$ cat src/rtl/cpu_dbg_ctrl_if.sv
// Debug-port bundle between the board/UART debug front end (master) and the
// run-control sequencer (slave): a command channel and a register-dump stream.
//
// Handshake: both channels are valid/ready. A beat transfers on a rising clock
// edge where valid & ready are both high. The producer holds its payload
// stable while valid is high and ready is low. valid never waits on ready.
interface cpu_dbg_ctrl_if;
    logic        cmd_valid;
    logic        cmd_ready;
    logic [2:0]  cmd_op;
    logic [31:0] cmd_arg;
    logic        dump_valid;
    logic        dump_ready;
    logic [4:0]  dump_idx;
    logic [31:0] dump_data;

    modport master (
        output cmd_valid, cmd_op, cmd_arg, dump_ready,
        input  cmd_ready, dump_valid, dump_idx, dump_data
    );

    modport slave (
        input  cmd_valid, cmd_op, cmd_arg, dump_ready,
        output cmd_ready, dump_valid, dump_idx, dump_data
    );
endinterface

$ cat src/rtl/cpu_dbg_ctrl.sv
// Run-control and debug sequencer for the single-cycle MIPS core: gates core
// state updates through cpu_en, implements halt/run/single-step, one PC
// breakpoint, an executed-instruction counter and a 32-GPR dump stream.
module cpu_dbg_ctrl #(
    parameter bit RUN_ON_RESET = 1'b1,
    parameter int CNT_W        = 32
) (
    input  logic             clk,
    input  logic             rst,
    cpu_dbg_ctrl_if.slave    dbg,
    input  logic [31:0]      pc,
    output logic             cpu_en,
    output logic [4:0]       reg_sel,
    input  logic [31:0]      reg_data,
    output logic             halted,
    output logic             bp_hit,
    output logic [CNT_W-1:0] instr_cnt,
    output logic [1:0]       dbg_state
);
    typedef enum logic [1:0] {
        ST_HALT = 2'd0,
        ST_RUN  = 2'd1,
        ST_STEP = 2'd2,
        ST_DUMP = 2'd3
    } state_t;

    localparam logic [2:0] OP_HALT    = 3'd1;
    localparam logic [2:0] OP_RUN     = 3'd2;
    localparam logic [2:0] OP_STEP    = 3'd3;
    localparam logic [2:0] OP_DUMP    = 3'd4;
    localparam logic [2:0] OP_SET_BP  = 3'd5;
    localparam logic [2:0] OP_CLR_BP  = 3'd6;
    localparam logic [2:0] OP_CLR_CNT = 3'd7;

    localparam logic [CNT_W-1:0] CNT_ONE = 1;

    state_t            state_q, state_d;
    logic              bp_en_q, bp_en_d;
    logic [31:0]       bp_addr_q, bp_addr_d;
    logic              bp_hit_q, bp_hit_d;
    logic              skip_q, skip_d;
    logic [4:0]        idx_q, idx_d;
    logic [CNT_W-1:0]  cnt_q, cnt_d;

    logic              cmd_acc;
    logic              bp_match;
    logic              in_run;
    logic              in_step;
    logic              in_dump;

    // Decode of the current state and the breakpoint comparator.
    always_comb begin
        in_run   = (state_q == ST_RUN);
        in_step  = (state_q == ST_STEP);
        in_dump  = (state_q == ST_DUMP);
        bp_match = bp_en_q & (pc == bp_addr_q) & ~skip_q;
        cpu_en   = (in_run & ~bp_match) | in_step;
        dbg.cmd_ready  = (state_q == ST_RUN) | (state_q == ST_HALT);
        cmd_acc        = dbg.cmd_valid & dbg.cmd_ready;
        dbg.dump_valid = in_dump;
        dbg.dump_idx   = idx_q;
        dbg.dump_data  = in_dump ? reg_data : 32'h0;
        reg_sel        = in_dump ? idx_q : 5'd0;
        halted         = (state_q == ST_HALT);
        bp_hit         = bp_hit_q;
        instr_cnt      = cnt_q;
        dbg_state      = state_q;
    end

    // Next-state logic: run control, breakpoint bookkeeping, dump walk, counter.
    always_comb begin
        state_d   = state_q;
        bp_en_d   = bp_en_q;
        bp_addr_d = bp_addr_q;
        bp_hit_d  = bp_hit_q;
        skip_d    = skip_q;
        idx_d     = idx_q;
        cnt_d     = cpu_en ? (cnt_q + CNT_ONE) : cnt_q;

        // The first executed instruction moves the PC off the breakpoint.
        if (cpu_en) begin
            skip_d = 1'b0;
        end

        // Breakpoint and counter commands are state-independent.
        if (cmd_acc) begin
            case (dbg.cmd_op)
                OP_SET_BP: begin
                    bp_addr_d = dbg.cmd_arg;
                    bp_en_d   = 1'b1;
                end
                OP_CLR_BP:  bp_en_d = 1'b0;
                OP_CLR_CNT: cnt_d   = '0;
                default: ;
            endcase
        end

        case (state_q)
            ST_RUN: begin
                if (bp_match) begin
                    state_d  = ST_HALT;
                    bp_hit_d = 1'b1;
                end else if (cmd_acc && dbg.cmd_op == OP_HALT) begin
                    state_d = ST_HALT;
                end
            end
            ST_HALT: begin
                if (cmd_acc) begin
                    case (dbg.cmd_op)
                        OP_RUN: begin
                            state_d  = ST_RUN;
                            bp_hit_d = 1'b0;
                            skip_d   = 1'b1;
                        end
                        OP_STEP: begin
                            state_d  = ST_STEP;
                            bp_hit_d = 1'b0;
                            skip_d   = 1'b1;
                        end
                        OP_DUMP: begin
                            state_d = ST_DUMP;
                            idx_d   = 5'd0;
                        end
                        default: ;
                    endcase
                end
            end
            ST_STEP: state_d = ST_HALT;
            ST_DUMP: begin
                if (dbg.dump_ready) begin
                    idx_d = idx_q + 5'd1;
                    if (idx_q == 5'd31) begin
                        state_d = ST_HALT;
                    end
                end
            end
            default: state_d = ST_HALT;
        endcase
    end

    // State registers; reset aborts any step or dump in progress.
    always_ff @(posedge clk or posedge rst) begin
        if (rst) begin
            state_q   <= RUN_ON_RESET ? ST_RUN : ST_HALT;
            bp_en_q   <= 1'b0;
            bp_addr_q <= 32'h0;
            bp_hit_q  <= 1'b0;
            skip_q    <= 1'b0;
            idx_q     <= 5'd0;
            cnt_q     <= '0;
        end else begin
            state_q   <= state_d;
            bp_en_q   <= bp_en_d;
            bp_addr_q <= bp_addr_d;
            bp_hit_q  <= bp_hit_d;
            skip_q    <= skip_d;
            idx_q     <= idx_d;
            cnt_q     <= cnt_d;
        end
    end
endmodule

$ cat src/flat_wrapper.sv
// flat-port wrapper written by rule: the top's interface ports become plain ports
module cpu_dbg_ctrl_flat 
#(
    parameter bit RUN_ON_RESET = 1'b1,
    parameter int CNT_W        = 32
)
  (clk, rst, pc, cpu_en, reg_sel, reg_data, halted, bp_hit, instr_cnt, dbg_state, dbg_cmd_valid, dbg_cmd_op, dbg_cmd_arg, dbg_dump_ready, dbg_cmd_ready, dbg_dump_valid, dbg_dump_idx, dbg_dump_data);
  cpu_dbg_ctrl_if dbg_i ();
  input  logic clk;
  input  logic rst;
  input  logic [31:0] pc;
  output logic cpu_en;
  output logic [4:0] reg_sel;
  input  logic [31:0] reg_data;
  output logic halted;
  output logic bp_hit;
  output logic [CNT_W-1:0] instr_cnt;
  output logic [1:0] dbg_state;
  input wire logic [$bits(dbg_i.cmd_valid)-1:0] dbg_cmd_valid;
  input wire logic [$bits(dbg_i.cmd_op)-1:0] dbg_cmd_op;
  input wire logic [$bits(dbg_i.cmd_arg)-1:0] dbg_cmd_arg;
  input wire logic [$bits(dbg_i.dump_ready)-1:0] dbg_dump_ready;
  output wire logic [$bits(dbg_i.cmd_ready)-1:0] dbg_cmd_ready;
  output wire logic [$bits(dbg_i.dump_valid)-1:0] dbg_dump_valid;
  output wire logic [$bits(dbg_i.dump_idx)-1:0] dbg_dump_idx;
  output wire logic [$bits(dbg_i.dump_data)-1:0] dbg_dump_data;
  assign dbg_i.cmd_valid = dbg_cmd_valid;
  assign dbg_i.cmd_op = dbg_cmd_op;
  assign dbg_i.cmd_arg = dbg_cmd_arg;
  assign dbg_i.dump_ready = dbg_dump_ready;
  assign dbg_cmd_ready = dbg_i.cmd_ready;
  assign dbg_dump_valid = dbg_i.dump_valid;
  assign dbg_dump_idx = dbg_i.dump_idx;
  assign dbg_dump_data = dbg_i.dump_data;
  cpu_dbg_ctrl #(.RUN_ON_RESET(RUN_ON_RESET), .CNT_W(CNT_W)) u_core (.clk(clk), .rst(rst), .dbg(dbg_i), .pc(pc), .cpu_en(cpu_en), .reg_sel(reg_sel), .reg_data(reg_data), .halted(halted), .bp_hit(bp_hit), .instr_cnt(instr_cnt), .dbg_state(dbg_state));
endmodule
$ cat config.mk
export PLATFORM = ihp-sg13g2
export DESIGN_NAME = cpu_dbg_ctrl_flat
export DESIGN_NICKNAME = d
export VERILOG_FILES = /design/src/rtl/cpu_dbg_ctrl_if.sv /design/src/rtl/cpu_dbg_ctrl.sv /design/src/flat_wrapper.sv
export SDC_FILE = /design/constraint.sdc
export NUM_CORES = 1
export LEC_CHECK = 0
export BUFFER_PORTS_ARGS = -buffer_cell sg13g2_buf_2
export CAP_MARGIN = 30
export CORE_ASPECT_RATIO = 0.6
export CORE_MARGIN = 30
export CORE_UTILIZATION = 54
export DETAILED_ROUTE_END_ITERATION = 8
export PLACE_DENSITY = 0.94
export SYNTH_ARGS = -nofsm -noshare
export SYNTH_HDL_FRONTEND = slang
export SYNTH_SLANG_ARGS = --single-unit
export TNS_END_PERCENT = 50
$ cat constraint.sdc
create_clock -name clk -period 3 [get_ports clk]
set_input_delay 0.75 -clock clk [delete_from_list [all_inputs] [get_ports clk]]
set_output_delay 0.75 -clock clk [all_outputs]
set_load 0.01 [all_outputs]
$ cat ihp-sg13g2_excerpts/config.mk
# Excerpt of ihp-sg13g2/config.mk
# A value set with ?= is a default, which the design's own settings replace.
export DONT_USE_CELLS += \
sg13g2_lgcp_1 \
sg13g2_sighold \
sg13g2_slgcp_1 \
sg13g2_dfrbp_2
export IO_PLACER_V ?= Metal2
export IO_PLACER_H ?= Metal3
export MIN_ROUTING_LAYER    ?= Metal2
export MAX_ROUTING_LAYER    ?= Metal5
$ cat ihp-sg13g2_excerpts/tech.lef
# Excerpt of ihp-sg13g2/lef/sg13g2_tech.lef
LAYER Metal2
  TYPE ROUTING ;
  DIRECTION VERTICAL ;
  PITCH 0.48 ;
  WIDTH 0.20 ;
END Metal2
LAYER Metal3
  TYPE ROUTING ;
  DIRECTION HORIZONTAL ;
  PITCH 0.42 ;
  WIDTH 0.20 ;
END Metal3
LAYER Metal4
  TYPE ROUTING ;
  DIRECTION VERTICAL ;
  PITCH 0.48 ;
  WIDTH 0.20 ;
END Metal4
LAYER Metal5
  TYPE ROUTING ;
  DIRECTION HORIZONTAL ;
  PITCH 0.42 ;
  WIDTH 0.20 ;
END Metal5
# Excerpt of ihp-sg13g2/lef/sg13g2_stdcell.lef
SITE CoreSite
  CLASS CORE ;
  SIZE 0.48 BY 3.78 ;
END CoreSite
$ cat ihp-sg13g2_excerpts/setRC.tcl
# Excerpt of ihp-sg13g2/setRC.tcl
# kohm/um and pF/um, for estimates until the routed wires are extracted.
set_layer_rc -layer Metal2 -resistance 2.53519E-03 -capacitance 1.69121E-04
set_layer_rc -layer Metal3 -resistance 1.54329E-03 -capacitance 1.82832E-04
set_layer_rc -layer Metal4 -resistance 6.31424E-04 -capacitance 1.66454E-04
set_layer_rc -layer Metal5 -resistance 6.84051E-04 -capacitance 8.57431E-05
set_wire_rc -signal -resistance 2.07259E-03 -capacitance 1.73072E-04
set_wire_rc -clock -resistance 2.48603E-03 -capacitance 1.44812E-04
$ cat ihp-sg13g2_excerpts/cells.lib
/* Excerpt of the cell library that the flow read, with its values unchanged. Cells: for some kinds
   of gate, the type with the most instances after synthesis of run 1. It also covers part of the
   worst setup path after layout of run 1. Some of that path's arcs have their delay table, with
   only the index points near the path's slews and loads. Of an arc's conditions, only those that
   set its delay on the path are kept. Other cells, attributes and tables are omitted. */
/* ihp-sg13g2/lib/sg13g2_stdcell_typ_1p20V_25C.lib */
library (sg13g2_stdcell_typ_1p20V_25C) {
  delay_model : table_lookup;
  capacitive_load_unit (1,pf);
  leakage_power_unit : "1pW";
  time_unit : "1ns";
  voltage_unit : "1V";
  nom_temperature : 25;
  nom_voltage : 1.2;
  operating_conditions (sg13g2_stdcell_typ_1p20V_25C) {
    process : 1;
    temperature : 25;
    voltage : 1.2;
  }
  lu_table_template (TIMING_DELAY_7x7ds1) {
    variable_1 : input_net_transition;
    variable_2 : total_output_net_capacitance;
  }
  cell (sg13g2_a21oi_2) {
    area : 14.5152;
    pin (Y) {
      direction : "output";
      function : "!((A1*A2)+B1)";
      max_capacitance : 0.6;
      timing () {
        related_pin : "A2";
        timing_sense : negative_unate;
        timing_type : combinational;
        cell_rise (TIMING_DELAY_7x7ds1) {
          index_1 ("0.0966, 0.174, 0.3294, 0.6408");
          index_2 ("0.001, 0.0468");
          values ( \
            "0.0785486, 0.218856", \
            "0.0945351, 0.246691", \
            "0.115043, 0.29586", \
            "0.139365, 0.374467" \
          );
        }
      }
    }
    pin (A1) {
      direction : "input";
      capacitance : 0.00581304;
    }
    pin (A2) {
      direction : "input";
      capacitance : 0.00608028;
    }
    pin (B1) {
      direction : "input";
      capacitance : 0.00564011;
    }
  }
  cell (sg13g2_and2_1) {
    area : 9.072;
    cell_leakage_power : 137.61;
    pin (X) {
      direction : "output";
      function : "(A*B)";
      max_capacitance : 0.3;
    }
    pin (A) {
      direction : "input";
      capacitance : 0.00254256;
    }
    pin (B) {
      direction : "input";
      capacitance : 0.00253612;
    }
  }
  cell (sg13g2_buf_2) {
    area : 9.072;
    pin (X) {
      direction : "output";
      function : "A";
      max_capacitance : 0.6;
      timing () {
        related_pin : "A";
        timing_sense : positive_unate;
        timing_type : combinational;
        cell_rise (TIMING_DELAY_7x7ds1) {
          index_1 ("0.0186, 0.0966, 0.174");
          index_2 ("0.001, 0.0468, 0.078");
          values ( \
            "0.0560683, 0.126202, 0.169967", \
            "0.0935084, 0.164723, 0.20844", \
            "0.117733, 0.190429, 0.234213" \
          );
        }
      }
    }
    pin (A) {
      direction : "input";
      capacitance : 0.00261926;
    }
  }
  cell (sg13g2_dfrbpq_1) {
    area : 48.9888;
    cell_leakage_power : 510.516;
    pin (Q) {
      direction : "output";
      function : "IQ";
      max_capacitance : 0.3;
    }
    pin (CLK) {
      direction : "input";
      capacitance : 0.00276968;
    }
    pin (D) {
      direction : "input";
      capacitance : 0.00141962;
    }
    pin (RESET_B) {
      direction : "input";
      capacitance : 0.00508666;
    }
    ff (IQ,IQN) {
      clear : "RESET_B'";
      clocked_on : "CLK";
      next_state : "D";
    }
  }
  cell (sg13g2_inv_1) {
    area : 5.4432;
    pin (Y) {
      direction : "output";
      function : "!(A)";
      max_capacitance : 0.3;
      timing () {
        related_pin : "A";
        timing_sense : negative_unate;
        timing_type : combinational;
        cell_fall (TIMING_DELAY_7x7ds1) {
          index_1 ("0.0966, 0.174, 0.3294");
          index_2 ("0.001, 0.0234");
          values ( \
            "0.0396842, 0.11785", \
            "0.0504068, 0.151895", \
            "0.0639681, 0.20284" \
          );
        }
      }
    }
    pin (A) {
      direction : "input";
      capacitance : 0.00286745;
    }
  }
  cell (sg13g2_nand3_1) {
    area : 9.072;
    pin (Y) {
      direction : "output";
      function : "!(A*B*C)";
      max_capacitance : 0.3;
      timing () {
        related_pin : "B";
        timing_sense : negative_unate;
        timing_type : combinational;
        cell_fall (TIMING_DELAY_7x7ds1) {
          index_1 ("0.174, 0.3294");
          index_2 ("0.001, 0.0234");
          values ( \
            "0.0964369, 0.254611", \
            "0.119542, 0.308527" \
          );
        }
      }
    }
    pin (A) {
      direction : "input";
      capacitance : 0.00287977;
    }
    pin (B) {
      direction : "input";
      capacitance : 0.00300949;
    }
    pin (C) {
      direction : "input";
      capacitance : 0.00297917;
    }
  }
  cell (sg13g2_nor4_2) {
    area : 21.7728;
    pin (Y) {
      direction : "output";
      function : "!(A+B+C+D)";
      max_capacitance : 0.6;
      timing () {
        related_pin : "B";
        timing_sense : negative_unate;
        timing_type : combinational;
        cell_rise (TIMING_DELAY_7x7ds1) {
          index_1 ("0.174, 0.3294");
          index_2 ("0.001, 0.0468");
          values ( \
            "0.148284, 0.429142", \
            "0.171035, 0.469407" \
          );
        }
      }
    }
    pin (A) {
      direction : "input";
      capacitance : 0.00575888;
    }
    pin (B) {
      direction : "input";
      capacitance : 0.00571716;
    }
    pin (C) {
      direction : "input";
      capacitance : 0.00567206;
    }
    pin (D) {
      direction : "input";
      capacitance : 0.00553397;
    }
  }
  cell (sg13g2_xnor2_1) {
    area : 14.5152;
    cell_leakage_power : 194.767;
    pin (Y) {
      direction : "output";
      function : "!(A^B)";
      max_capacitance : 0.3;
      timing () {
        related_pin : "B";
        timing_sense : positive_unate;
        timing_type : combinational;
        when : "A";
        cell_rise (TIMING_DELAY_7x7ds1) {
          index_1 ("0.0186, 0.0966");
          index_2 ("0.001, 0.0234");
          values ( \
            "0.0680719, 0.134896", \
            "0.100331, 0.168662" \
          );
        }
      }
    }
    pin (A) {
      direction : "input";
      capacitance : 0.00562179;
    }
    pin (B) {
      direction : "input";
      capacitance : 0.00508831;
    }
  }
}
; ---- After elaboration in Yosys (flattened, before gate mapping)
; Index checks and enable logic that the tools add are counted.
[op_classes]
n_addsub = 2
n_eq_ne = 20
muxes = 25
bitwise = 8
reduce_logical = 11
[op_table]
columns = op, n
row1 = 2-to-1 mux 32 bit, 4
row2 = "adder 32 x 1 -> 32 bit, second input constant", 1
row3 = == test 32 bit, 1
row4 = 2-to-1 mux 5 bit, 4
row5 = "== test 3 bit, second input constant", 4
row6 = 2-to-1 mux 2 bit, 5
row7 = case mux 5 bit (2 select lines), 1
row8 = "inequality test 2 x 1 -> 1 bit, second input constant", 4
row9 = case mux 2 bit (4 select lines), 1
row10 = AND reduction 4 bit, 2
row11 = 2-to-1 mux 1 bit, 7
row12 = "== test 3 x 2 -> 1 bit, second input constant", 2
row13 = case mux 2 bit (3 select lines), 1
row14 = nonzero test 2 bit, 3
row15 = "adder 5 x 1 -> 5 bit, second input constant", 1
row16 = "== test 5 bit, second input constant", 1
row17 = AND reduction 5 bit, 1
row18 = bitwise AND 1 bit, 4
row19 = "== test 2 bit, second input constant", 2
row20 = "inequality test 2 bit, second input constant", 2
row21 = "inequality test 4 x 1 -> 1 bit, second input constant", 1
row22 = case mux 1 bit (2 select lines), 2
row23 = AND reduction 2 bit, 2
row24 = "== test 3 x 1 -> 1 bit, second input constant", 1
row25 = other kinds (7), 9
[totals]
reg_bits = 74
in_bits = 103
word_cells = 73

; ---- Logic depth before layout (Yosys ltp)
; Gate-level depths: netlist of run 1.
[logic_depth]
word_depth = 10
mapped_depth = 9
depth_no_buf = 8

; ---- Least setup slack after synthesis of run 1
; Ideal clock, no wire load.
[synth_timing]
kind = input -> output
startpoint = input pc[31]
endpoint = output cpu_en
arrival_ns = 1.607
t_required_ns = 2.250
slack_ns = 0.643
path_stages = 7
n_path_buf = 1
cell_sequence = xnor2_1 -> nand4_1 -> nor4_2 -> nand3_1 -> buf_1 -> a21oi_2 -> inv_1
[synth_via]
elab_chain_cells = 6
[synth_lines]
columns = item, line_no
row1 = start: declaration, flat_wrapper.sv:11  ; input logic [31:0] pc;
row2 = == test 32 bit, cpu_dbg_ctrl.sv:56  ; bp_match = bp_en_q & (pc == bp_addr_q) & ~skip_q;
row3 = bitwise AND 1 bit (2 in a row), cpu_dbg_ctrl.sv:56
row4 = NOT 1 bit, cpu_dbg_ctrl.sv:57  ; cpu_en = (in_run & ~bp_match) | in_step;
row5 = bitwise AND 1 bit, cpu_dbg_ctrl.sv:57
row6 = OR 1 bit, cpu_dbg_ctrl.sv:57
row7 = end: declaration, flat_wrapper.sv:12  ; output logic cpu_en;
; Every way passes these cells.

; ---- Worst setup path after layout of run 1
[layout_timing]
startpoint = input pc[22]
endpoint = output cpu_en
; The elaborated chain is that of the path after synthesis.

; ---- The excerpt's cells in the synthesized netlist of run 1
[synth_cells_by_type]
columns = cell, n, total_area_um2
row1 = dfrbpq_1, 74, 3625.2
row2 = and2_1, 41, 372.0
row3 = xnor2_1, 38, 551.6
row4 = inv_1, 20, 108.9
row5 = nand3_1, 15, 136.1
row6 = a21oi_2, 7, 101.6
row7 = nor4_2, 3, 65.3
row8 = buf_2, 3, 27.2
row9 = types not in the excerpt (23), 217, 2442.1
row10 = all cells, 418, 7429.9

; ---- Worst setup path after layout of run 1, arc by arc
; Loads are pin plus wire capacitance. Wire resistance can move a delay away from a plain table lookup.
[layout_path_start]
kind = input -> output
port_arrival_ns = 0.7500
[layout_path_arcs]
columns = cell, arc, edges, wire_delay_in_ns, input_slew_ns, fanout, output_load_pF, arc_delay_ns
row1 = buf_2, A to X, rise to rise, 0.0001, 0.0002, 1, 0.0061, 0.0550
row2 = xnor2_1, B to Y, rise to rise, 0.0000, 0.0234, 1, 0.0054, 0.0833
row3 = nand4_1, C to Y, rise to fall, 0.0001, 0.0754, 1, 0.0139, 0.2019
row4 = nor4_2, B to Y, fall to rise, 0.0003, 0.1829, 4, 0.0229, 0.2843
row5 = nand3_1, B to Y, rise to fall, 0.0005, 0.2484, 2, 0.0164, 0.2263
row6 = a21oi_2, A2 to Y, fall to rise, 0.0003, 0.1795, 8, 0.0467, 0.2475
row7 = inv_1, A to Y, rise to fall, 0.0011, 0.2185, 1, 0.0041, 0.0696
row8 = buf_2, A to X, fall to fall, 0.0000, 0.0502, 1, 0.0135, 0.0926
[layout_path_end]
arrival_ns = 2.0131
t_required_ns = 2.2500
slack_ns = 0.2369

==> out/metrics.yaml, run 1 <==
clocking:
  clkSinkCount: 74
  cts.hold.buffers_added: 0
  ctsHtreeMaxLevel: 4
  clock_path_buffers: 2
  post-cts-setup-buffer-count: 0
  cts_resized: 0
  clockRootBuffer: "sg13g2_buf_8"
  cts_tree: "done"
  worst_setup_hold_path_clk_slew_ns: 0.03
  clk_latency_ns: 0.29
  cts_made_buffers: 17
floorplan:
  placementRows: 23
  fp.dieH_um: 151
  floorplan.die_area_um2: 31900
  design.portCount: 184
  die-width_um: 211
  fp.coreArea_um2: 13100
  floorplan.initialDensity: 0.567
  floorplan.tapcells: 0
grt:
  grt_max_degree: 17
  grt_pass1_wl_mm: 30.2
  global_route.overflow_total: 0
  via_count_of_the_first_global_routing_pass: 3963
  grtUsageTotal: 0.0857
  antenna_found_initial: 0
cells_and_area:
  layout.cells.most_common_list: "sg13g2_buf_2, sg13g2_dfrbpq_1, sg13g2_and2_1, sg13g2_xnor2_1, sg13g2_mux2_1"
  area_growth_syn_to_layout_pct: 33.2
  post_route_cells_drive_above_1_share: 0.339
  num-nets-final: 733
  antenna_cells_inserted: 0
  mostFrequentLayoutCell: "sg13g2_buf_2"
timing:
  timing.final.max_slew_violations: 0
  setup_viol_count_final: 0
  slew-limit-headroom: 0.846
  fmax_mhz: 362
  period_share: 0.921
  drv_fanout: 1
  timing.final.crit_period_ns: 2.76
  total_negative_slack_for_setup_checks_ns: 0
  tightest_slew_ns: 0.386
  worst_clock_skew_ns: 0.00530
  finalHoldViolCount: 0
  unrepaired_setup_endpoints_after_global_routing: "false"
  hold_slack_ns: 0.312
setup_path:
  startpoint_type: "primary input"
  cp_top_family: "simple AND/OR/NAND/NOR gates"
  path_cells: "buf_2 > xnor2_1 > nand4_1 > nor4_2 > nand3_1 > a21oi_2 > inv_1 > buf_2"
  critical_path.endpoint_type: "output pin"
  critical_path.n_buffers_inverters: 3
  worst-path-max-fanout: 8
  crit_path_max_incr_delay_ns: 0.28
  crit_path_top_delay_cell: "sg13g2_nor4_2"
  worst_path_most_repeated_cell: "sg13g2_buf_2"
  crit_path_kind: "primary input to output pin"
  cp_data_required_time_ns: 2.25
  worstPathArrival_ns: 2.01
power:
  internal_power_consumption_mw: 2.68
  pwr-share-seq: 0.507
  p_leak_nw: 280
  p_sw_mw: 0.722
  clock_power_share: 0.334
  swShare: 0.212
  power.ir.vdd_worst_v: 0.00498
  power_frac_comb: 0.159
  power_per_cell_area_nw_per_um2: 344
synthesis:
  post_synth_main_area_contributors: "sg13g2_dfrbpq_1, sg13g2_mux2_1, sg13g2_xnor2_1"
  synthesis.instances: 418
  synth_sequential_area_ratio: 0.488
  fraction_of_the_mapped_netlist_area_in_compound_gates: 0.0864
  synth.area.mux_share: 0.0855
  synth_area_um2: 7430
  synth_cell_type_count: 31
  synth_top_area_share: 0.488
  synth_warnings: 1
  yosys.area_share.simple: 0.218
  yosys.area_share.xor_xnor: 0.0821
  synth_fp_nets: 521
  ys_seq_elements: 74
  synth_comb_area_leader: "simple AND/OR/NAND/NOR gates"
  synth_area_per_cell_um2: 17.8
  synth_top_cell_by_area: "sg13g2_dfrbpq_1"
place:
  half_perimeter_wire_length_after_placement_mm: 17.3
  buffer_ports.inserted: 183
  place.gp.congestion: 0.604
route:
  detailed_router_iteration_count_before_antenna_repair: 4
  routed_wire_length_per_instance_um: 32.7
  drcViolationCount: 0
  metal4_length_um: 392
  metal3RoutedLength_mm: 9.14
  metal2_length_mm: 11.2
  detail_route.iter0.violations: 209
  overall_via_count_from_detail_route: 3816
  viasPerCell: 6.02
  route.final.wire_length_mm: 20.7
  ant_nets: 0
outcome:
  status: "complete, but fails checks"
  violations: "max-fanout violations"
flow_run:
  max-cap-violations: 0
min_path:
  min-delay-path-class: "flop to flop"
state kept, by name (all words and copies together) (netlist names):
register,count
u_core.dbg_state,2
u_core.skip_q,1
u_core.dbg.dump_idx,5
u_core.bp_addr_q,32
u_core.instr_cnt,32
u_core.bp_en_q,1
u_core.bp_hit,1
kinds of logic (layout without fill, tap and decap cells):
family / count (synthesis) / after routing
xor gates and xnor gates: 42 / 42
AOI/OAI and AO/OA: 63 / 63
buffers and inverters: 40 / 256
DFF: 74 / 74
and+or+nand+nor: 164 / 164
muxes: 35 / 35
worst register-to-register path: stages (launching register included):
cell and delay [ns]:
sg13g2_dfrbpq_1 0.23, sg13g2_and4_1 0.26, sg13g2_nand4_1 0.22, sg13g2_nor3_2 0.20, sg13g2_and3_1 0.17, sg13g2_nand4_1 0.24, sg13g2_buf_1 0.21, sg13g2_or3_2 0.19
sg13g2_a21oi_1 0.09
final cells by class:
cell class / count / area [µm²]
multi-input combinational: 304 / 3510
sequential: 74 / 3630
timing repair buffer: 213 / 1880
inverter: 20 / 109
clock inverter: 6 / 32.7
clock buffer: 17 / 749
fill: 549 / 3200
worst paths after layout:
kind                                      start                   end  slack (ns)  cells after the start
max in group asynchronous                   rst  u_core.instr_cnt[17]        1.66                      4
hold reg to reg                  u_core.bp_en_q        u_core.bp_en_q        0.31                      2
min in group asynchronous                   rst  u_core.instr_cnt[23]        0.79                      2
hold / removal                   u_core.bp_en_q        u_core.bp_en_q        0.31                      2
setup reg to reg           u_core.instr_cnt[11]  u_core.instr_cnt[24]        1.08                      8
setup / recovery                         pc[22]                cpu_en        0.24                      8
stage by stage:
stage	power (mW)	cells	setup slack, ns	instance area (µm²)	utilization
finish	3.40	634	0.237	9900	0.755
global route	3.52	634	0.117	9900	0.755
CTS	3.42	634	0.221	9900	0.755
detailed placement	2.27	611	0.256	9120	0.696
global placement	2.22	611	0.285	9120	0.696
floorplan	2.02	418	0.643	7430	-
layer usage:
| layer | part of all wire | GRT usage | vias to the layer above |
|---|---|---|---|
| Metal5 | 0 | 0 | - |
| Metal4 | 0.019 | 0 | 0 |
| Metal3 | 0.44 | 0.135 | 78 |
| Metal2 | 0.54 | 0.218 | 1811 |
| Metal1 | - | - | 1927 |
power groups by stage:
stage	registers, mW	logic (mW)	clock network, mW
after floorplan	1.70	0.319	0
after CTS	1.72	0.545	1.15
after global placement	1.72	0.504	0
after detailed placement	1.73	0.540	0
after global routing	1.74	0.589	1.18
final	1.73	0.541	1.14
cell usage after synthesis:
| library cell | instances |
|---|---|
| sg13g2_o21ai_1 | 27 |
| sg13g2_inv_1 | 20 |
| sg13g2_nor3_2 | 2 |
| sg13g2_mux2_1 | 35 |
| sg13g2_or2_1 | 1 |
| sg13g2_and4_1 | 3 |
| sg13g2_nor4_2 | 3 |
| sg13g2_a221oi_1 | 1 |
| sg13g2_and3_1 | 7 |
| sg13g2_nor3_1 | 7 |
| sg13g2_dfrbpq_1 | 74 |
| sg13g2_nand4_1 | 17 |
| sg13g2_nand3_1 | 15 |
| sg13g2_buf_2 | 3 |
| sg13g2_buf_8 | 2 |
| sg13g2_xor2_1 | 4 |
| sg13g2_a21o_1 | 7 |
| sg13g2_or3_2 | 2 |
| sg13g2_nor2b_1 | 10 |
| sg13g2_nand2_1 | 17 |
| sg13g2_nand3b_1 | 6 |
| sg13g2_nor2_1 | 22 |
| sg13g2_or3_1 | 10 |
| sg13g2_and2_1 | 41 |
| sg13g2_buf_1 | 14 |
| sg13g2_xnor2_1 | 38 |
| sg13g2_buf_4 | 1 |
| sg13g2_a22oi_1 | 1 |
| sg13g2_a21oi_1 | 20 |
| sg13g2_a21oi_2 | 7 |
| sg13g2_and4_2 | 1 |
No activity file was read; power rests on OpenSTA's default activity.
==> inputs of run 2 (changes only) <==
==> constraint.sdc (replaced) <==
create_clock -name clk -period 3 [get_ports clk]
set_input_delay 0.9 -clock clk [delete_from_list [all_inputs] [get_ports clk]]
set_output_delay 0.9 -clock clk [all_outputs]
set_load 0.01 [all_outputs]
==> run 2 against run 1 <==
Critical path depth stayed put. The flow still finishes with violations (max-fanout violations). Sequential cell count unchanged. Routed wire length rose by 0.46%.
==> out/metrics.yaml, run 2 (same netlist as run 1, synthesis figures left out) <==
setup_path:
  crit_path_top_delay_cell: "sg13g2_nor4_2"
  crit_path_max_incr_delay_ns: 0.26  # -0.02 ns
  worst_setup_path_startpoint: "pc[4]"
  worst_reg2reg_path_endpoint: "u_core.instr_cnt[24]"
  worstReg2RegStart: "u_core.instr_cnt[11]"
  cp_data_required_time_ns: 2.10  # -0.15 ns
  worst_path_most_repeated_cell: "sg13g2_buf_2"
  r2r_slack_ns: 1.05  # -0.03 ns
  path_cells: "buf_2 > xnor2_1 > nand4_1 > nor4_2 > nand3_1 > a21oi_2 > inv_1 > buf_2"
  critical_path.n_buffers_inverters: 3  # unchanged
  worstPathArrival_ns: 1.95  # -0.06 ns
  crit_end: "cpu_en"
  startpoint_type: "primary input"
  critical_path_cell_count: 8  # unchanged
  worst-path-max-fanout: 4  # -4
  critical_path.endpoint_type: "output pin"
  crit_path_kind: "primary input to output pin"
  ff2ff_path_depth: 8  # unchanged
  cp_top_family: "simple AND/OR/NAND/NOR gates"
grt:
  gr-usage-metal4: 0.000992  # +0.000992
  via_count_of_the_first_global_routing_pass: 3849  # -2.9%
  grt_util_metal3: 0.133  # -0.00236
  grtUsageTotal: 0.0848  # -0.000887
  antenna_found_initial: 0  # unchanged
  global_route.overflow_total: 0  # unchanged
  grt_util_metal2: 0.216  # -0.00198
  grt_max_degree: 17  # unchanged
  grt_pass1_wl_mm: 29.4  # -2.8%
  grt_most_used_layer: "Metal2"
route:
  metal2_length_mm: 11.2  # -0.29%
  ant_nets: 0  # unchanged
  drcViolationCount: 0  # unchanged
  viasPerCell: 6.05  # +0.49%
  route.final.wire_length_mm: 20.8  # +0.46%
  metal3RoutedLength_mm: 9.19  # +0.50%
  overall_via_count_from_detail_route: 3859  # +1.1%
  metal4_length_um: 441  # +13%
  routed_wire_length_per_instance_um: 32.6  # -0.17%
  detail_route.iter0.violations: 246  # +18%
  detailed_router_iteration_count_before_antenna_repair: 4  # unchanged
floorplan:
  placementRows: 23  # unchanged
  floorplan.die_area_um2: 31900  # unchanged
  design.portCount: 184  # unchanged
  floorplan.initialDensity: 0.567  # unchanged
  fp.coreArea_um2: 13100  # unchanged
  floorplan.tapcells: 0  # unchanged
  fp.dieH_um: 151  # unchanged
  die-width_um: 211  # unchanged
cells_and_area:
  post_route_cells_drive_above_1_share: 0.337  # -0.00213
  area_growth_syn_to_layout_pct: 33.6
  antenna_cells_inserted: 0  # unchanged
  num-nets-final: 737  # +0.55%
  layout.cells.most_common_list: "sg13g2_buf_2, sg13g2_dfrbpq_1, sg13g2_and2_1, sg13g2_xnor2_1, sg13g2_mux2_1"
  design_area_um2: 9930  # +0.29%
  mostFrequentLayoutCell: "sg13g2_buf_2"
  layout.core_utilization: 0.758  # +0.00222
clocking:
  clk_latency_ns: 0.29  # about the same
  clockRootBuffer: "sg13g2_buf_8"
  cts_resized: 0  # unchanged
  post-cts-setup-buffer-count: 0  # unchanged
  cts_tree: "done"
  cts_made_buffers: 17  # unchanged
  worst_setup_hold_path_clk_slew_ns: 0.03  # about the same
  cts.hold.buffers_added: 0  # unchanged
  ctsHtreeMaxLevel: 4  # unchanged
  clock_path_buffers: 2  # unchanged
  clkSinkCount: 74  # unchanged
place:
  buffer_ports.inserted: 183  # unchanged
  half_perimeter_wire_length_after_placement_mm: 17.3  # about the same
  placedInstanceArea_um2: 9150  # +0.32%
  place.gp.congestion: 0.608  # +0.68%
timing:
  period_share: 0.951  # +0.0295
  unrepaired_setup_endpoints_after_global_routing: "false"
  hold_slack_ns: 0.328  # +0.0167 ns
  drv_fanout: 1  # unchanged
  finalHoldViolCount: 0  # unchanged
  timing.final.max_slew_violations: 0  # unchanged
  timing.final.crit_period_ns: 2.85  # +0.0885 ns
  total_negative_slack_for_setup_checks_ns: 0  # unchanged
  setup_viol_count_final: 0  # unchanged
  fmax_mhz: 351  # -3.1%
  tightest_slew_ns: 0.341  # -0.0452 ns
  worst_clock_skew_ns: 0.00540  # +0.000102 ns
  slew-limit-headroom: 0.864  # +0.0180
outcome:
  status: "complete, but fails checks"
  violations: "max-fanout violations"
power:
  power_per_cell_area_nw_per_um2: 343  # -0.38%
  p_leak_nw: 281  # +0.44%
  power.ir.vdd_worst_v: 0.0177  # +260%
  p_total_mw: 3.40  # about the same
flow_run:
  max-cap-violations: 0  # unchanged
min_path:
  min-delay-path-class: "flop to flop"
run 2: cell types whose count changed in the layout (fill, tap and decap cells not counted), sizes merged:
cell / before / now
buf: 230 / 234
run 2: layout make-up:
class | instances | area [µm²]
multi-input cells | 304 | 3510
fillers | 536 | 3180
repair buffers | 217 | 1910
clock inverters | 6 | 32.7
inverters | 20 | 109
clock buffers | 17 | 749
flip-flops and latches | 74 | 3630
run 2: metal layers:
| layer | up-vias | part of all wire |
|---|---|---|
| Metal5 | - | 0.0015 |
| Metal3 | 80 | 0.44 |
| Metal2 | 1835 | 0.54 |
| Metal4 | 2 | 0.021 |
| Metal1 | 1942 | - |
run 2: worst min-delay path by stage:
stage | start | to | cells past startpoint
finish | u_core.bp_addr_q[14] | u_core.bp_addr_q[14] | 1
global route | u_core.bp_addr_q[12] | u_core.bp_addr_q[12] | 1
CTS | u_core.bp_hit | u_core.bp_hit | 2
detailed placement | u_core.bp_hit | u_core.bp_hit | 2
global placement | u_core.bp_en_q | u_core.bp_en_q | 2
floorplan | u_core.bp_en_q | u_core.bp_en_q | 2
run 2: through the flow:
stage	instances	setup WS, ns
floorplan	418	0.343
global placement	615	0.0899
detailed placement	615	0.0773
CTS	638	0.0746
global route	638	0.00538
finish	638	0.148
run 2: power by group:
part,switching (mW),total [mW],internal [mW]
sequential,0.120,1.72,1.60
combinational,0.263,0.541,0.278
clock,0.334,1.14,0.802
==> inputs of run 3 (changes only) <==
--- a/config.mk
+++ b/config.mk
@@ -13,3 +13,5 @@
 export DETAILED_ROUTE_END_ITERATION = 8
+export GPL_TIMING_DRIVEN = 0
 export PLACE_DENSITY = 0.94
+export SLEW_MARGIN = 0
 export SYNTH_ARGS = -nofsm -noshare
==> constraint.sdc (replaced) <==
create_clock -name clk -period 3 [get_ports clk]
set_input_delay 0.6 -clock clk [delete_from_list [all_inputs] [get_ports clk]]
set_output_delay 0.6 -clock clk [all_outputs]
set_load 0.01 [all_outputs]
==> run 3 against run 2 <==
The flow still finishes with violations (max-fanout violations). Hold slack got worse by 0.0017 ns. Die area unchanged. Fmax increased by 19%. Non-clock buffer count increased by 11. Routed wire length increased by 1.1%. Worst setup slack improved by 0.45 ns. Sequential cell count unchanged. Final area increased by 1.2%. Critical path type unchanged.
==> out/metrics.yaml, run 3 (same netlist as run 1, synthesis figures left out) <==
setup_path:
  critical_path.endpoint_type: "output pin"
  worstPathArrival_ns: 1.80  # -0.15 ns
  r2r_slack_ns: 1.06  # about the same
  worstReg2RegStart: "u_core.instr_cnt[11]"
  ff2ff_path_depth: 10  # +2
  crit_path_max_incr_delay_ns: 0.27  # about the same
  worst_path_most_repeated_cell: "sg13g2_buf_2"
  crit_path_top_delay_cell: "sg13g2_nor4_2"
  cp_data_required_time_ns: 2.40  # +0.30 ns
  path_cells: "buf_2 > xnor2_1 > nand4_1 > nor4_2 > nand3_1 > buf_1 > a21oi_2 > inv_1 > buf_2"
  worst-path-max-fanout: 8  # +4
  startpoint_type: "primary input"
  crit_path_kind: "primary input to output pin"
  worst_reg2reg_path_endpoint: "u_core.instr_cnt[26]"
route:
  detailed_router_iteration_count_before_antenna_repair: 4  # unchanged
  metal4_length_um: 363  # -18%
  viasPerCell: 5.85  # -3.3%
  ant_nets: 0  # unchanged
  metal3RoutedLength_mm: 9.40  # +2.3%
  metal2_length_mm: 11.3  # +1.0%
  drcViolationCount: 0  # unchanged
  routed_wire_length_per_instance_um: 32.4  # -0.65%
  top_layer_used: "Metal4"
  route.final.wire_length_mm: 21.0  # +1.1%
  overall_via_count_from_detail_route: 3796  # -1.6%
  detail_route.iter0.violations: 255  # +3.7%
clocking:
  cts_resized: 0  # unchanged
  clkSinkCount: 74  # unchanged
  clock_path_buffers: 2  # unchanged
  cts_made_buffers: 17  # unchanged
  clk_latency_ns: 0.30  # about the same
  clockRootBuffer: "sg13g2_buf_8"
  worst_setup_hold_path_clk_slew_ns: 0.03  # about the same
  cts_tree: "done"
  ctsHtreeMaxLevel: 4  # unchanged
  post-cts-setup-buffer-count: 0  # unchanged
  cts.hold.buffers_added: 0  # unchanged
timing:
  hold_slack_ns: 0.327  # -0.00165 ns
  total_negative_slack_for_setup_checks_ns: 0  # unchanged
  unrepaired_setup_endpoints_after_global_routing: "false"
  timing.final.max_slew_violations: 0  # unchanged
  slew-limit-headroom: 0.874  # +0.0102
  drv_fanout: 1  # unchanged
  fmax_mhz: 416  # +19%
  tightest_slew_ns: 0.316  # -0.0257 ns
  timing.final.crit_period_ns: 2.40  # -0.450 ns
  period_share: 0.800  # -0.150
  finalHoldViolCount: 0  # unchanged
  worst_clock_skew_ns: 0.00769  # +0.00229 ns
  setup_viol_count_final: 0  # unchanged
cells_and_area:
  num-nets-final: 748  # +1.5%
  area_growth_syn_to_layout_pct: 35.3
  post_route_cells_drive_above_1_share: 0.339  # +0.00199
  mostFrequentLayoutCell: "sg13g2_buf_2"
  layout.cells.most_common_list: "sg13g2_buf_2, sg13g2_dfrbpq_1, sg13g2_and2_1, sg13g2_buf_1, sg13g2_xnor2_1"
  antenna_cells_inserted: 0  # unchanged
  n_fill_cell: 566  # +5.6%
grt:
  grt_pass1_wl_mm: 30.0  # +2.3%
  antenna_found_initial: 0  # unchanged
  global_route.overflow_total: 0  # unchanged
  via_count_of_the_first_global_routing_pass: 3983  # +3.5%
  grtUsageTotal: 0.0870  # +0.00223
  grt_max_degree: 17  # unchanged
floorplan:
  die-width_um: 211  # unchanged
  design.portCount: 184  # unchanged
  placementRows: 23  # unchanged
  floorplan.tapcells: 0  # unchanged
  floorplan.die_area_um2: 31900  # unchanged
  floorplan.initialDensity: 0.567  # unchanged
  fp.coreArea_um2: 13100  # unchanged
  fp.dieH_um: 151  # unchanged
min_path:
  worst_hold_depth: 1  # unchanged
  worstHoldEndpoint: "u_core.bp_addr_q[27]"
  hp-start: "u_core.bp_addr_q[27]"
  min-delay-path-class: "flop to flop"
outcome:
  status: "complete, but fails checks"
  violations: "max-fanout violations"
power:
  p_leak_nw: 269  # -4.6%
  p_total_mw: 3.39  # -0.33%
  power.ir.vdd_worst_v: 0.00545  # -69%
  power_per_cell_area_nw_per_um2: 337  # -1.6%
flow_run:
  max-cap-violations: 0  # unchanged
place:
  buffer_ports.inserted: 182  # -0.55%
  place.gp.congestion: 0.608  # about the same
  half_perimeter_wire_length_after_placement_mm: 17.7  # +2.7%
==> run 3: cell types whose count changed in the layout (fill, tap and decap cells not counted), sizes merged <==
cell  change
buf      +11
==> run 3: layout make-up <==
type	count	area (µm²)	area share
flip-flops and latches	74	3630	0.361
multi-input cells	304	3510	0.349
repair buffers	208	1840	0.183
clock buffers	17	749	0.0745
plain buffers	20	191	0.0190
inverters	20	109	0.0108
clock inverters	6	32.7	0.00325
==> run 3: critical path, delay by kind of cell <==
| kind | cells | cell delay [ns] |
|---|---|---|
| AO/OA/AOI/OAI | 1 | 0.18 |
| XOR/XNOR | 1 | 0.09 |
| buffers and inverters | 4 | 0.34 |
| AND/OR/NAND/NOR | 3 | 0.58 |
==> run 3: how the worst max path moves through the flow <==
stage | from | to | slack [ns] | cells past startpoint
4_1_cts | pc[26] | cpu_en | 0.59 | 9
3_5_place_dp | pc[3] | cpu_en | 0.59 | 9
6_report | pc[3] | cpu_en | 0.60 | 9
5_1_grt | pc[9] | cpu_en | 0.46 | 9
3_3_place_gp | rst | u_core.dbg.dump_idx[0] | 0.37 | 2
2_1_floorplan | rst | u_core.bp_addr_q[0] | 0.90 | 1
==> run 3: per-layer routing <==
layer	vias to the layer above	GRT usage
Metal1	1964	-
Metal2	1761	0.216
Metal3	71	0.142
Metal4	0	0
Metal5	-	0
==> run 3: per-stage QoR <==
step / util / setup WS [ns] / cells / cell area (µm²)
final: 0.767 / 0.599 / 649 / 10100
after global routing: 0.767 / 0.464 / 649 / 10100
after detailed placement: 0.707 / 0.591 / 625 / 9260
after global placement: 0.693 / 0.371 / 600 / 9080
after CTS: 0.767 / 0.589 / 648 / 10000
after floorplan: - / 0.904 / 418 / 7430
==> run 3: power by group <==
part	internal [mW]	switching [mW]
registers	1.60	0.106
clock network	0.803	0.338
logic	0.280	0.260
total	2.69	0.704
